**src/rtl/cfg_pkg.sv**
```systemverilog
// Shared constants and types for the Si5340 I2C responder and its line synchroniser.
package cfg_pkg;

  localparam logic [6:0]            SLAVE_ADDR  = 7'b111_0100;
  localparam int                    DATA_WIDTH  = 8;
  localparam logic [DATA_WIDTH-1:0] PAGE_REG    = 8'h01;
  localparam int                    SYNC_STAGES = 2;

  typedef enum logic {
    RW_WRITE = 1'b0,
    RW_READ  = 1'b1
  } r_w_t;

  typedef enum logic [2:0] {
    IDLE,
    ADDR,
    ADDR_ACK,
    WR_BYTE,
    WR_ACK,
    RD_BYTE,
    RD_ACK,
    IGNORE
  } resp_state_t;

endpackage

```
**src/rtl/i2c_line_sync.sv**
```systemverilog
// Brings SCL/SDA into the clk_i domain and derives SCL edges plus START/STOP pulses.
module i2c_line_sync #(
  parameter int SYNC_STAGES = cfg_pkg::SYNC_STAGES
) (
  input  logic clk_i,
  input  logic rst_i,
  input  logic scl_i,
  input  logic sda_i,
  output logic sda_o,
  output logic scl_rise_o,
  output logic scl_fall_o,
  output logic start_o,
  output logic stop_o
);

  logic [SYNC_STAGES-1:0] r_sclSync;
  logic [SYNC_STAGES-1:0] r_sdaSync;
  logic                   r_sclPrev;
  logic                   r_sdaPrev;
  logic                   w_scl;
  logic                   w_sda;

  // Everything resets to the idle-bus level so leaving reset never looks like an edge.
  always_ff @(posedge clk_i) begin
    if (rst_i) begin
      r_sclSync <= '1;
      r_sdaSync <= '1;
      r_sclPrev <= 1'b1;
      r_sdaPrev <= 1'b1;
    end else begin
      r_sclSync <= {r_sclSync[SYNC_STAGES-2:0], scl_i};
      r_sdaSync <= {r_sdaSync[SYNC_STAGES-2:0], sda_i};
      r_sclPrev <= w_scl;
      r_sdaPrev <= w_sda;
    end
  end

  assign w_scl      = r_sclSync[SYNC_STAGES-1];
  assign w_sda      = r_sdaSync[SYNC_STAGES-1];
  assign sda_o      = w_sda;
  assign scl_rise_o = w_scl & ~r_sclPrev;
  assign scl_fall_o = ~w_scl & r_sclPrev;
  // SCL must be high on both samples, so a simultaneous SCL/SDA drop is not a START.
  assign start_o    = r_sdaPrev & ~w_sda & w_scl & r_sclPrev;
  assign stop_o     = ~r_sdaPrev & w_sda & w_scl & r_sclPrev;

endmodule

```
**src/rtl/si5340_i2c_responder.sv**
```systemverilog
// Si5340-style I2C target: turns page/register writes into {page,reg}+data strobes.
// Read path is built only when CFG_RESP_READ_EN is defined.
module si5340_i2c_responder
  import cfg_pkg::*;
(
  input  logic                    clk_i,
  input  logic                    rst_i,
  input  logic                    scl_i,
  input  logic                    sda_i,
  output logic                    sda_oe_o,
  output logic                    busy_o,
  output logic                    frame_done_o,
  output logic                    wr_vld_o,
  output logic [2*DATA_WIDTH-1:0] wr_addr_o,
  output logic [DATA_WIDTH-1:0]   wr_data_o,
  output logic                    rd_req_o,
  output logic [2*DATA_WIDTH-1:0] rd_addr_o,
  input  logic [DATA_WIDTH-1:0]   rd_data_i
);

`ifdef CFG_RESP_READ_EN
  localparam bit READ_EN = 1'b1;
`else
  localparam bit READ_EN = 1'b0;
`endif

  localparam logic [3:0] LAST_BIT  = 4'd7;
  localparam logic [3:0] BYTE_DONE = 4'd8;

  resp_state_t                 r_state;
  logic [3:0]                  r_bitCnt;
  logic [DATA_WIDTH-1:0]       r_shift;
  logic [DATA_WIDTH-1:0]       r_page;
  logic [DATA_WIDTH-1:0]       r_ptr;
  logic                        r_firstByte;
  logic                        r_isRead;
  logic                        r_ackSeen;
  logic                        r_rdCap;
  logic                        r_sdaOe;
  logic                        r_busy;
  logic                        r_frameDone;
  logic                        r_wrVld;
  logic [2*DATA_WIDTH-1:0]     r_wrAddr;
  logic [DATA_WIDTH-1:0]       r_wrData;
  logic                        r_rdReq;
  logic [2*DATA_WIDTH-1:0]     r_rdAddr;

  logic                        w_sda;
  logic                        w_sclRise;
  logic                        w_sclFall;
  logic                        w_start;
  logic                        w_stop;
  logic [DATA_WIDTH-1:0]       w_byteIn;
  logic                        w_addrHit;

  i2c_line_sync #(
    .SYNC_STAGES(SYNC_STAGES)
  ) u_line_sync (
    .clk_i      (clk_i),
    .rst_i      (rst_i),
    .scl_i      (scl_i),
    .sda_i      (sda_i),
    .sda_o      (w_sda),
    .scl_rise_o (w_sclRise),
    .scl_fall_o (w_sclFall),
    .start_o    (w_start),
    .stop_o     (w_stop)
  );

  assign w_byteIn  = {r_shift[DATA_WIDTH-2:0], w_sda};
  assign w_addrHit = (w_byteIn[DATA_WIDTH-1:1] == SLAVE_ADDR) &&
                     ((w_byteIn[0] == RW_WRITE) || READ_EN);

  // START/STOP win over bit activity; each byte completes on its 8th SCL rise, ACK spans fall-to-fall.
  always_ff @(posedge clk_i) begin
    if (rst_i) begin
      r_state     <= IDLE;
      r_bitCnt    <= '0;
      r_shift     <= '0;
      r_page      <= '0;
      r_ptr       <= '0;
      r_firstByte <= 1'b0;
      r_isRead    <= 1'b0;
      r_ackSeen   <= 1'b0;
      r_rdCap     <= 1'b0;
      r_sdaOe     <= 1'b0;
      r_busy      <= 1'b0;
      r_frameDone <= 1'b0;
      r_wrVld     <= 1'b0;
      r_wrAddr    <= '0;
      r_wrData    <= '0;
      r_rdReq     <= 1'b0;
      r_rdAddr    <= '0;
    end else begin
      r_frameDone <= 1'b0;
      r_wrVld     <= 1'b0;
      r_rdReq     <= 1'b0;
      r_rdCap     <= r_rdReq;
      if (w_stop) begin
        r_state     <= IDLE;
        r_sdaOe     <= 1'b0;
        r_busy      <= 1'b0;
        r_frameDone <= 1'b1;
        r_bitCnt    <= '0;
      end else if (w_start) begin
        r_state     <= ADDR;
        r_sdaOe     <= 1'b0;
        r_busy      <= 1'b1;
        r_bitCnt    <= '0;
        r_firstByte <= 1'b1;
      end else begin
        unique case (r_state)
          ADDR: begin
            if (w_sclRise && r_bitCnt != BYTE_DONE) begin
              r_shift  <= w_byteIn;
              r_bitCnt <= r_bitCnt + 4'd1;
              if (r_bitCnt == LAST_BIT) begin
                r_isRead <= w_byteIn[0];
                if (!w_addrHit) r_state <= IGNORE;
              end
            end else if (w_sclFall && r_bitCnt == BYTE_DONE) begin
              r_sdaOe <= 1'b1;
              r_state <= ADDR_ACK;
              if (r_isRead) begin
                r_rdReq  <= 1'b1;
                r_rdAddr <= {r_page, r_ptr};
              end
            end
          end
          ADDR_ACK: begin
            if (w_sclFall) begin
              r_bitCnt <= '0;
              if (r_isRead) begin
                r_sdaOe <= ~r_shift[DATA_WIDTH-1];
                r_shift <= {r_shift[DATA_WIDTH-2:0], 1'b0};
                r_state <= RD_BYTE;
              end else begin
                r_sdaOe <= 1'b0;
                r_state <= WR_BYTE;
              end
            end
          end
          WR_BYTE: begin
            if (w_sclRise && r_bitCnt != BYTE_DONE) begin
              r_shift  <= w_byteIn;
              r_bitCnt <= r_bitCnt + 4'd1;
              if (r_bitCnt == LAST_BIT) begin
                if (r_firstByte) begin
                  r_ptr       <= w_byteIn;
                  r_firstByte <= 1'b0;
                end else begin
                  r_wrVld  <= 1'b1;
                  r_wrAddr <= {r_page, r_ptr};
                  r_wrData <= w_byteIn;
                  if (r_ptr == PAGE_REG) r_page <= w_byteIn;
                  r_ptr    <= r_ptr + 8'd1;
                end
              end
            end else if (w_sclFall && r_bitCnt == BYTE_DONE) begin
              r_sdaOe <= 1'b1;
              r_state <= WR_ACK;
            end
          end
          WR_ACK: begin
            if (w_sclFall) begin
              r_sdaOe  <= 1'b0;
              r_bitCnt <= '0;
              r_state  <= WR_BYTE;
            end
          end
          RD_BYTE: begin
            if (w_sclRise && r_bitCnt != BYTE_DONE) begin
              r_bitCnt <= r_bitCnt + 4'd1;
            end else if (w_sclFall) begin
              if (r_bitCnt == BYTE_DONE) begin
                r_sdaOe   <= 1'b0;
                r_ackSeen <= 1'b0;
                r_state   <= RD_ACK;
              end else begin
                r_sdaOe <= ~r_shift[DATA_WIDTH-1];
                r_shift <= {r_shift[DATA_WIDTH-2:0], 1'b0};
              end
            end
          end
          RD_ACK: begin
            if (w_sclRise && !r_ackSeen) begin
              if (w_sda) begin
                r_state <= IGNORE;
              end else begin
                r_ackSeen <= 1'b1;
                r_ptr     <= r_ptr + 8'd1;
                r_rdReq   <= 1'b1;
                r_rdAddr  <= {r_page, r_ptr + 8'd1};
              end
            end else if (w_sclFall && r_ackSeen) begin
              r_bitCnt <= '0;
              r_sdaOe  <= ~r_shift[DATA_WIDTH-1];
              r_shift  <= {r_shift[DATA_WIDTH-2:0], 1'b0};
              r_state  <= RD_BYTE;
            end
          end
          default: ;
        endcase
      end
      if (r_rdCap) r_shift <= rd_data_i;
    end
  end

  assign sda_oe_o     = r_sdaOe;
  assign busy_o       = r_busy;
  assign frame_done_o = r_frameDone;
  assign wr_vld_o     = r_wrVld;
  assign wr_addr_o    = r_wrAddr;
  assign wr_data_o    = r_wrData;

`ifdef CFG_RESP_READ_EN
  assign rd_req_o  = r_rdReq;
  assign rd_addr_o = r_rdAddr;
`else
  logic w_unusedRd;
  assign w_unusedRd = r_rdReq ^ (^r_rdAddr);
  assign rd_req_o   = 1'b0;
  assign rd_addr_o  = '0;
`endif

endmodule

```
**config.mk**
```make
export PLATFORM = ihp-sg13g2
export DESIGN_NAME = si5340_i2c_responder
export DESIGN_NICKNAME = d
export VERILOG_FILES = /design/src/rtl/cfg_pkg.sv /design/src/rtl/i2c_line_sync.sv /design/src/rtl/si5340_i2c_responder.sv
export SDC_FILE = /design/constraint.sdc
export NUM_CORES = 1
export LEC_CHECK = 0
export BUFFER_PORTS_ARGS = -buffer_cell sg13g2_buf_2
export CAP_MARGIN = 30
export CORE_UTILIZATION = 50
export DETAILED_ROUTE_END_ITERATION = 16
export PLACE_DENSITY = 0.84
export SLEW_MARGIN = 20
export SYNTH_ARGS = -nofsm -noshare
export SYNTH_HDL_FRONTEND = slang
export SYNTH_SLANG_ARGS = --single-unit
```
**constraint.sdc**
```tcl
create_clock -name clk_i -period 1.99 [get_ports clk_i]
set_clock_uncertainty 0.1 [all_clocks]
set_input_delay 0.4975 -clock clk_i [delete_from_list [all_inputs] [get_ports clk_i]]
set_output_delay 0.4975 -clock clk_i [all_outputs]
set_load 0.01 [all_outputs]
```
Yosys cells after proc, flatten, opt, wreduce, memory -nomap -nowiden:

Cells that the tools add are included.

* bits in registers: 70
* input port bits: 12
* output and inout bits: 45
* logic and storage cells: 199

* add/sub/neg operators: 2
* eq/ne operators: 55
* mux-type cells: 69
* bitwise operators: 19
* reduce and logical (&&, ||, !) cells: 33

Operators by type and width (count)
* 8-bit 2-to-1 mux: 16
* 3-bit 2-to-1 mux: 15
* 3-bit != test, second input constant: 11
* 2-bit != test, second input constant: 16
* 8-bit one-hot mux with 4 select lines: 1
* 1-bit 2-to-1 mux: 27
* 13-bit AND reduction: 2
* 3-bit by 2-bit != test with 1-bit output, second input constant: 8
* 3-bit one-hot mux with 6 select lines: 1
* 4-bit 2-to-1 mux: 4
* 4-bit by 3-bit != test with 1-bit output, second input constant: 4
* 8-bit one-hot mux with 2 select lines: 1
* 7-bit AND reduction: 2
* 4-bit one-hot mux with 3 select lines: 1
* 1-bit NOT: 11
* 11-bit AND reduction: 1
* 5-bit AND reduction: 2
* 2-bit nonzero test: 5
* 5-bit nonzero test: 2
* 3-bit equality test, second input constant: 3
* 9-bit AND reduction: 1
* 8-bit by 1-bit adder with 8-bit output, second input constant: 1
* 1-bit bitwise AND: 8
* 8-bit by 1-bit equality test with 1-bit output, second input constant: 1
* other kinds (23): 34

Longest topological paths before layout:

Gate-level depths: netlist (run 1).

* depth in word-level cells: 9
* mapped depth: 9
* gate-level depth less buffers: 6

By module:

A second synthesis (run 1) with hierarchy kept.

* cell total of the unflattened synthesis: 444
* area total of the unflattened synthesis: 6874.3 um^2

Modules (own cells, without submodules)
* si5340_i2c_responder: times used 1, cells each 424, area an instance 6444.3 um^2, seq. area each 3135.3 um^2
* i2c_line_sync: times used 1, cells each 20, area an instance 430.0 um^2, seq. area each 293.9 um^2

Worst setup path before layout (run 1):

Ideal clock, no wire load.

* kind: reg-to-reg
* from: reg r_bitCnt[0]
* to: reg r_page[6]
* setup time: 126 ps
* arrival time: 1196 ps
* required time: 1764 ps
* setup slack: 568 ps
* stages on the path, launching flop included: 10
* path buffers: 3
* clock period less this slack: 1422 ps
* path through: dfrbpq_1 -> nand3_1 -> nor3_2 -> and4_1 -> buf_8 -> and4_1 -> buf_8 -> buf_16 -> nand2b_1 -> a21oi_1

* cells in the longest elaborated chain, start to end: 3
* elaborated cells on any way between the ends: 4
* those cells by class: eq/ne (2); reduce/logical (2)

RTL lines
* from (decl): line si5340_i2c_responder.sv:31 `logic [3:0] r_bitCnt;`
* from (signal assigned): line si5340_i2c_responder.sv:116 `r_bitCnt <= r_bitCnt + 4'd1;`
* from (signal assigned): line si5340_i2c_responder.sv:146 `r_bitCnt <= r_bitCnt + 4'd1;`
* from (signal assigned): line si5340_i2c_responder.sv:173 `r_bitCnt <= r_bitCnt + 4'd1;`
* 4-bit != test: line si5340_i2c_responder.sv:144 `if (w_sclRise && r_bitCnt != BYTE_DONE) begin`
* 1-bit logical AND: line si5340_i2c_responder.sv:144
* 7-bit AND reduction (no source line) (*)
* to (signal assigned): line si5340_i2c_responder.sv:155 `if (r_ptr == PAGE_REG) r_page <= w_byteIn;`
* to (decl): line si5340_i2c_responder.sv:33 `logic [DATA_WIDTH-1:0] r_page;`

Mark *: on every way between the ends. The rest lies on a longest branch, timed or not.
A chain may end at the register's enable or synchronous reset.

Final worst setup path (run 1):

* from: reg r_bitCnt[0]
* to: reg r_page[0]

The elaborated chain is that of the path after synthesis.

==> run_results.csv, run 1 <==
group,metric,value,unit
status,outcome,"finished, violations left",
status,violations,"fanout limit",
clocking,clockBufferDepth,2,
drt,postRouteAntennaNets,0,
sta,max_slew_margin,0.828,
sta,rsz0062_at_grt,"false",
floorplan,core,0.0132,sq mm
drt,route.metal4.wl,642,um
grt,busiest_layer,"Metal2",
layout,fill_cells,700,
synthesis,yosysTopAreaCell,"dfrbpq_1",
sta,tightest_slew,0.432,ns
sta,fin_crit,1.69,ns
synthesis,synth-compound-area-share,0.141,
power,p_total,3.00,mW
sta,setup-tns-final,0,ns
placement,io_buffer_count,39,
floorplan,die_x,152,um
power,p_comb_frac,0.030,
run,maxCapViolCount,0,
power,power.switching,0.451,mW
drt,wl_per_cell,20.7,um
synthesis,synth.area.mux_share,0.0373,
synthesis,synthXorXnorAreaFrac,0.00213,
grt,use_metal3,0.105,
synthesis,synth_comb_area_leader,"simple AND/OR/NAND/NOR gates",
worst_setup_path,worstSetupStartpointType,"flop",
synthesis,seq_area_frac_synth,0.504,
worst_setup_path,worstSetupEndpointType,"flop",
power,p_int,2.55,mW
layout,drive_gt1_frac,0.111,
clocking,clkTransAtPathRegs,0.03,ns
grt,grt_max_degree,17,
grt,grt_pass1_vias,3188,
worst_setup_path,path_max_fanout,7,
placement,pre_cts_ws,0.311,ns
grt,metal4_usage,0.000591,
layout,area_delta_synth_final,18.3,%
clocking,numCtsBuffers,17,
grt,use_metal2,0.201,
synthesis,synth_area,0.00681,sq mm
sta,fmaxAchievable,592,MHz
clocking,post-cts-setup-buffers,0,
drt,drc,0,
sta,min_period_over_period,0.848,
layout,nets,582,
min_path,worstHoldEndpoint,"r_rdCap",
power,power_frac_clock,0.335,
layout,multi_input_area,0.00289,sq mm
drt,dr_total_vias,3247,
floorplan,initial_core_util,0.517,
worst_setup_path,worst_ep_required_time,2.10,ns
synthesis,yosys_register_bits,70,
layout,antenna_cells,0,
worst_setup_path,cp_data_arrival_time,1.80,ns
synthesis,yosys_warnings,1,
clocking,root_buffer,"buf_4",
drt,dr.pass1.iters,4,
drt,wl_metal3,4750,um
synthesis,synth_top_area_frac,0.504,
worst_setup_path,r2r-end,"r_page[0]",
synthesis,syn_inst,440,
sta,hold_viol,0,
drt,wl_metal2,6580,um
power,pwr-share-seq,0.635,
worst_setup_path,reg2regPathDepth,7,
clocking,insertion_delay,0.33,ns
sta,setup_violations,0,
synthesis,synth-simple-area-share,0.245,
floorplan,num_io_pins,57,
drt,wl,12000,um
sta,drv_fanout,1,
clocking,cts_sinks,70,
min_path,min_path_cells,1,
drt,vias_per_cell,5.62,
synthesis,synth_cell_types,33,
worst_setup_path,crit_type,"reg2reg",
grt,antenna_found_initial,0,
grt,grt_pass1_wl,19700,um
drt,drt_iter0_markers,229,
clocking,cts_tree,"done",
sta,fin_ws,0.302,ns
synthesis,synthFlopType,"dfrbpq_1",
power,p_leak,353,nW
synthesis,yosysMostFrequentCell,"dfrbpq_1",
sta,final_max_slew_viol_count,0,
floorplan,die_area,0.0230,sq mm
min_path,holdCritPathClass,"reg2reg",
synthesis,synthTopCellsByCount,"dfrbpq_1, nand2_1, a21oi_1",
clocking,h-tree-depth,4,
placement,dpl.hpwl,9320,um
grt,track_usage,0.0737,
floorplan,die_y,152,um
floorplan,tap-cell-count,0,
power,switching_share,0.150,
clocking,cts-resized-gates,0,
synthesis,post_synth.cell_area_avg,15.5,sq um
worst_setup_path,reg2reg_slack,0.30,ns
clocking,cts_hold_buffers,0,
power,irDropWorstVdd,4600,uV
power,p_per_area,372,mW/mm^2
placement,gp_congestion,0.523,
layout,seq_area,0.00343,sq mm
min_path,min-delay-start,"r_rdReq",
synthesis,ys_top_cells_by_area,"dfrbpq_1, a21oi_1, nand2_1",
worst_setup_path,reg2reg_from,"r_bitCnt[0]",
floorplan,rows,30,
grt,grt.overflow.total,0,
[power groups by stage]
stage | sequential [mW] | clock [mW] | combinational, mW
4_1_cts | 1.90 | 1.03 | 0.0842
3_5_place_dp | 1.92 | 0 | 0.0837
3_3_place_gp | 1.92 | 0 | 0.0819
2_1_floorplan | 1.92 | 0 | 0.0702
5_1_grt | 1.90 | 1.10 | 0.101
6_report | 1.90 | 1.00 | 0.0888
[worst max-delay path, cell delays in order, from the launching register on]
cell and delay (ns):
dfrbpq_1 0.26, nand3_1 0.17, nor3_2 0.19, and4_1 0.29, and4_1 0.22, buf_1 0.16
nand2b_1 0.11, a21oi_1 0.06
[layout by cell type (no fill, tap or decap)]
master / synthesis / layout
a21o_1: 3 / 3
a21oi_1: 59 / 59
a21oi_2: 1 / 1
a221oi_1: 5 / 5
a22oi_1: 4 / 4
and2_1: 5 / 5
and3_1: 2 / 2
and4_1: 4 / 4
buf_1: 38 / 30
buf_2: 2 / 39
buf_4: 0 / 1
buf_8: 2 / 16
dfrbpq_1: 70 / 70
inv_1: 15 / 25
mux2_1: 14 / 14
nand2_1: 69 / 69
nand2_2: 3 / 3
nand2b_1: 23 / 23
nand2b_2: 1 / 1
nand3_1: 9 / 9
nand3b_1: 2 / 2
nand4_1: 5 / 5
nor2_1: 31 / 31
nor2b_1: 13 / 13
nor2b_2: 1 / 1
nor3_1: 12 / 12
nor3_2: 2 / 2
nor4_1: 3 / 3
o21ai_1: 28 / 28
or2_1: 10 / 10
tiehi: 1 / 70
tielo: 1 / 17
xnor2_1: 1 / 1
[worst max-delay path by stage]
stage | end | start | slack (ns) | cells past startpoint
after floorplan | r_page[6] | r_bitCnt[0] | 0.57 | 9
after global placement | r_page[4] | r_bitCnt[0] | 0.40 | 7
after detailed placement | r_page[0] | r_bitCnt[0] | 0.31 | 7
after CTS | r_page[0] | r_bitCnt[0] | 0.30 | 7
after global routing | r_page[3] | r_bitCnt[0] | 0.12 | 7
final | r_page[0] | r_bitCnt[0] | 0.30 | 7
[metal layers]
metal   vias to the layer above  part of all wire
Metal2                     1420              0.55
Metal5                        -                 0
Metal3                      124              0.40
Metal4                        0             0.054
Metal1                     1703                 -
[cell type report]
| type | instances | area share |
|---|---|---|
| Tie cell | 87 | 0.0784 |
| Sequential cell | 70 | 0.426 |
| Clock buffer | 17 | 0.0487 |
| Clock inverter | 10 | 0.00676 |
| Multi-Input combinational cell | 310 | 0.359 |
| Timing Repair Buffer | 69 | 0.0710 |
| Inverter | 15 | 0.0101 |
[state kept, by name (all words and copies together) (netlist names)]
name,cells
u_line_sync.r_sdaSync,2
u_line_sync.r_sclSync,2
r_page,8
r_ackSeen,1
wr_addr_o,16
r_state,3
wr_data_o,8
r_firstByte,1
r_rdCap,1
r_ptr,8
r_isRead,1
r_bitCnt,4
u_line_sync.r_sdaPrev,1
busy_o,1
r_shift,8
wr_vld_o,1
u_line_sync.r_sclPrev,1
frame_done_o,1
r_rdReq,1
sda_oe_o,1
[kinds of logic (layout without fill, tap and decap cells)]
kind of cell,Yosys count,after routing
xor gates and xnor gates,1,1
buffers and inverters,58,111
AOI/OAI and AO/OA,100,100
muxes,14,14
DFF,70,70
and+or+nand+nor,195,195
other,2,87
[metrics by stage]
stage          std cells  cell area [sq um]   util  hold WS [ns]
2_1_floorplan        525               7420      -         0.146
4_1_cts              578               8050  0.611         0.163
5_1_grt              578               8050  0.611         0.164
6_report             578               8050  0.611         0.161
3_3_place_gp         551               7610  0.578         0.148
3_5_place_dp         551               7610  0.578         0.152
No activity file was read; power rests on OpenSTA's default activity.
==> run 2, diff against run 1 <==
==> constraint.sdc (replaced) <==
create_clock -name clk_i -period 1.62 [get_ports clk_i]
set_clock_uncertainty 0.1 [all_clocks]
set_input_delay 0.405 -clock clk_i [delete_from_list [all_inputs] [get_ports clk_i]]
set_output_delay 0.405 -clock clk_i [all_outputs]
set_load 0.01 [all_outputs]
==> run 2 against run 1 <==
Effect of this change:
- the flow still finishes with violations (fanout limit)
- largest power group unchanged
- first-iteration DRC count is 3.5% higher
- critical path depth stayed put
- critical path type unchanged
- die area stayed put
==> run_results.csv, run 2 (synthesis results as in run 1) <==
group,metric,value,unit
min_path,holdCritPathClass,"in2reg",
floorplan,die_y,152,um
floorplan,die_area,0.0230,sq mm
power,p_per_area,451,mW/mm^2
floorplan,die_x,152,um
placement,pre_cts_ws,0.103,ns
run,maxCapViolCount,0,
worst_setup_path,cp_data_arrival_time,1.65,ns
drt,route.metal4.wl,831,um
layout,nets,596,
worst_setup_path,crit_path_max_incr_delay,0.26,ns
power,irDropWorstVdd,13400,uV
layout,stdcell_area,0.00820,sq mm
sta,min_period_over_period,0.947,
grt,track_usage,0.0760,
layout,fill_cells,674,
placement,io_buffer_count,39,
drt,dr.pass1.iters,4,
floorplan,core,0.0132,sq mm
layout,fin_util,0.623,
drt,wl_per_cell,21.6,um
floorplan,tap-cell-count,0,
worst_setup_path,cp_top_family,"simple AND/OR/NAND/NOR gates",
clocking,cts_tree,"done",
clocking,root_buffer,"buf_4",
clocking,clkTransAtPathRegs,0.03,ns
clocking,insertion_delay,0.33,ns
grt,antenna_found_initial,0,
worst_setup_path,worst_ep_required_time,1.73,ns
layout,drive_gt1_frac,0.127,
sta,setup_violations,0,
status,outcome,"finished, violations left",
grt,grt_pass1_vias,3251,
clocking,numCtsBuffers,17,
drt,wl_metal2,6970,um
sta,final_max_slew_viol_count,0,
layout,multi_input_area,0.00289,sq mm
drt,vias_per_cell,5.68,
layout,largest_register_ffs,16,
clocking,h-tree-depth,4,
sta,max_slew_margin,0.883,
worst_setup_path,crit_buf_inv,1,
floorplan,rows,30,
power,p_leak,352,nW
grt,grt.overflow.total,0,
placement,dpl.hpwl,9690,um
sta,fin_crit,1.53,ns
layout,final_cell_mix,"dfrbpq_1, tiehi, nand2_1",
drt,wl_metal3,5000,um
sta,drv_fanout,1,
layout,antenna_cells,0,
placement,dp.cells,558,
worst_setup_path,path_cells,"nand3_1 -> nor3_2 -> and4_1 -> and4_1 -> buf_1 -> nand2b_1 -> a21oi_1",
clocking,clockBufferDepth,2,
placement,place_area,0.00767,sq mm
sta,fin_ws,0.0864,ns
worst_setup_path,crit_slowest_cell,"dfrbpq_1",
drt,wl,12800,um
layout,final_cells,592,
worst_setup_path,reg2reg_slack,0.09,ns
clocking,cts_sinks,70,
floorplan,num_io_pins,57,
layout,area_delta_synth_final,20.5,%
worst_setup_path,worstSetupStartpointType,"flop",
placement,gp_congestion,0.525,
grt,grt_pass1_wl,20200,um
sta,hold_viol,0,
sta,tightest_slew,0.292,ns
floorplan,initial_core_util,0.517,
sta,hold_slack,0.136,ns
worst_setup_path,crit_type,"reg2reg",
worst_setup_path,worstSetupEndpointType,"flop",
layout,seq_area,0.00343,sq mm
drt,postRouteAntennaNets,0,
drt,drt_iter0_markers,237,
worst_setup_path,crit_top_cell,"and4_1",
drt,dr_total_vias,3360,
grt,grt_max_degree,17,
drt,drc,0,
sta,fmaxAchievable,652,MHz
worst_setup_path,path_max_fanout,7,
status,violations,"fanout limit",
==> run 2: cell types whose count changed in the layout (fill, tap and decap cells not counted), sizes merged <==
cell  change
buf      +14
==> run 2: routing by layer <==
metal / GRT usage / part of all wire / vias to the layer above
Metal1: - / - / 1736
Metal2: 0.211 / 0.54 / 1479
Metal3: 0.103 / 0.39 / 143
Metal4: 0.00355 / 0.065 / 2
Metal5: 0 / 0.00047 / -
==> run 2: layout make-up <==
type,instances,share of cell area
Sequential cell,70,0.418
Multi-Input combinational cell,310,0.353
Timing Repair Buffer,83,0.0876
Tie cell,87,0.0770
Clock buffer,17,0.0478
Inverter,15,0.00996
Clock inverter,10,0.00664
==> run 2: path summary, 6_finish.rpt <==
check                    from                        to  cells past startpoint
setup / recovery  r_bitCnt[0]                 r_page[1]                      7
hold / removal          sda_i  u_line_sync.r_sdaSync[0]                      2
setup reg to reg  r_bitCnt[0]                 r_page[1]                      7
hold reg to reg       r_rdReq                   r_rdCap                      1
==> run 2: report_power, final <==
part,switching (mW),internal [mW]
Combinational,0.0791,0.0327
Clock,0.485,0.762
Sequential,0.00530,2.33
==> run 2: through the flow <==
step / setup TNS [ns] / total power [mW]
floorplan: 0 / 2.45
global placement: 0 / 2.46
detailed placement: 0 / 2.47
CTS: 0 / 3.72
global route: -0.0383 / 3.82
finish: 0 / 3.70
==> run 2: timing repair <==
item	4_1_cts	5_1_grt
gates resized for setup	0	3
setup buffers	0	7
hold buffers	0	0
setup endpoints to repair	0	37
==> run 3, diff against run 2 <==
--- a/config.mk
+++ b/config.mk
@@ -9,7 +9,7 @@
 export CAP_MARGIN = 30
 export CORE_UTILIZATION = 50
 export DETAILED_ROUTE_END_ITERATION = 16
-export PLACE_DENSITY = 0.84
+export PLACE_DENSITY = 0.72
 export SLEW_MARGIN = 20
 export SYNTH_ARGS = -nofsm -noshare
 export SYNTH_HDL_FRONTEND = slang
==> run 3 against run 2 <==
Effect of this change:
- the flow still finishes with violations (fanout limit)
- largest power group unchanged
- maximum frequency increased by 2.2%
- sequential share of layout area rose by 0.065 points
- highest routed layer is now Metal4
- largest cell class unchanged
- first-iteration DRC count fell by 0.42%
- flip-flop and latch count unchanged
- total power is 0.28% lower
==> run_results.csv, run 3 (synthesis results as in run 1) <==
group,metric,value,unit
power,p_per_area,450,mW/mm^2
worst_setup_path,cp_data_arrival_time,1.61,ns
power,p_comb_frac,0.030,
clocking,numCtsBuffers,17,
floorplan,initial_core_util,0.517,
sta,setup_violations,0,
layout,final_cell_mix,"dfrbpq_1, tiehi, nand2_1",
drt,postRouteAntennaNets,0,
sta,setup-tns-final,0,ns
clocking,cts_hold_buffers,0,
clocking,cts_sinks,70,
floorplan,tap-cell-count,0,
floorplan,die_y,152,um
grt,grt_pass1_vias,3206,
sta,fin_crit,1.50,ns
drt,dr_total_vias,3208,
power,p_int,3.13,mW
floorplan,core,0.0132,sq mm
sta,min_period_over_period,0.926,
power,power_frac_clock,0.336,
floorplan,die_area,0.0230,sq mm
sta,drv_fanout,1,
sta,max_slew_margin,0.840,
drt,route.metal4.wl,631,um
layout,nets,598,
power,power.switching,0.560,mW
power,switching_share,0.152,
worst_setup_path,crit_slowest_cell,"dfrbpq_1",
worst_setup_path,path_cells,"nor2b_2 -> a21oi_2 -> a21o_1 -> a221oi_1 -> buf_1 -> nand2_1 -> mux2_1",
clocking,root_buffer,"buf_4",
sta,final_max_slew_viol_count,0,
worst_setup_path,worstSetupEndpointType,"flop",
placement,dpl.hpwl,9470,um
power,pwr-share-seq,0.634,
clocking,h-tree-depth,4,
drt,wl,12200,um
power,irDropWorstVdd,5920,uV
drt,vias_per_cell,5.40,
placement,io_buffer_count,39,
sta,tightest_slew,0.401,ns
placement,place_area,0.00771,sq mm
worst_setup_path,worstSetupStartpointType,"flop",
clocking,cts_tree,"done",
clocking,clockBufferDepth,2,
power,p_leak,342,nW
worst_setup_path,crit_type,"reg2reg",
clocking,clkTransAtPathRegs,0.03,ns
layout,antenna_cells,0,
clocking,insertion_delay,0.33,ns
worst_setup_path,path_max_fanout,8,
drt,dr.pass1.iters,4,
grt,grt_pass1_wl,19900,um
grt,antenna_found_initial,0,
layout,area_delta_synth_final,20.3,%
grt,grt_max_degree,17,
floorplan,rows,30,
worst_setup_path,worst_ep_required_time,1.73,ns
run,maxCapViolCount,0,
floorplan,num_io_pins,57,
floorplan,die_x,152,um
drt,drt_iter0_markers,236,
layout,largest_register_ffs,16,
grt,grt.overflow.total,0,
grt,track_usage,0.0745,
worst_setup_path,crit_path_max_incr_delay,0.22,ns
drt,wl_metal3,4850,um
layout,stdcell_area,0.00819,sq mm
placement,gp_congestion,0.487,
layout,drive_gt1_frac,0.123,
drt,wl_per_cell,20.6,um
sta,rsz0062_at_grt,"false",
sta,fmaxAchievable,666,MHz
status,violations,"fanout limit",
drt,drc,0,
min_path,holdCritPathClass,"in2reg",
sta,hold_viol,0,
drt,wl_metal2,6770,um
status,outcome,"finished, violations left",
[run 3: cell types whose count changed in the layout (fill, tap and decap cells not counted), sizes merged]
| cell | before | now |
|---|---|---|
| buf | 100 | 102 |
[run 3: area by class of cell]
type | instances | area [sq um]
Sequential cell | 70 | 3430
Multi-Input combinational cell | 310 | 2900
Tie cell | 87 | 631
Fill cell | 714 | 4980
Clock buffer | 17 | 392
Timing Repair Buffer | 85 | 702
Clock inverter | 10 | 54.4
Inverter | 15 | 81.6
[run 3: per-stage QoR]
stage / util / hold WS (ns) / setup WS, ns / std cells / power, mW
2_1_floorplan: - / 0.146 / 0.198 / 525 / 2.45
3_3_place_gp: 0.585 / 0.169 / 0.155 / 564 / 2.46
3_5_place_dp: 0.585 / 0.175 / 0.113 / 564 / 2.47
4_1_cts: 0.619 / 0.132 / 0.0700 / 591 / 3.72
5_1_grt: 0.622 / 0.111 / 0.00107 / 594 / 3.83
6_report: 0.622 / 0.139 / 0.119 / 594 / 3.69
[run 3: worst paths after layout]
path,start,to,slack (ns),depth (start not counted)
max,r_bitCnt[3],r_state[2],0.12,7
min reg2reg,u_line_sync.r_sdaSync[0],u_line_sync.r_sdaSync[1],0.18,1
min,rst_i,r_ptr[5],0.14,2
max reg2reg,r_bitCnt[3],r_state[2],0.12,7
[run 3: metal layers]
| layer | GRT usage | part of all wire |
|---|---|---|
| Metal4 | 0.00217 | 0.052 |
| Metal5 | 0 | 0 |
| Metal2 | 0.207 | 0.55 |
| Metal3 | 0.102 | 0.40 |
[run 3: power groups by stage]
stage          combinational (mW)  clock [mW]  sequential (mW)
2_1_floorplan              0.0862           0             2.36
3_3_place_gp                0.104           0             2.36
3_5_place_dp                0.106           0             2.36
4_1_cts                     0.106        1.28             2.34
5_1_grt                     0.126        1.37             2.34
6_report                    0.111        1.24             2.34
[run 3: what timing repair did]
action / CTS / global route
setup buffers: 0 / 3
setup endpoints to repair: 0 / 24
resized for setup: 0 / 5
[run 3: worst max-delay path, delay by kind of cell (launching register included)]
kind | cells | cell delay, ns
AO/OA/AOI/OAI | 3 | 0.49
buffers and inverters | 1 | 0.16
flip-flops | 1 | 0.22
multiplexers | 1 | 0.14
AND/OR/NAND/NOR | 2 | 0.26
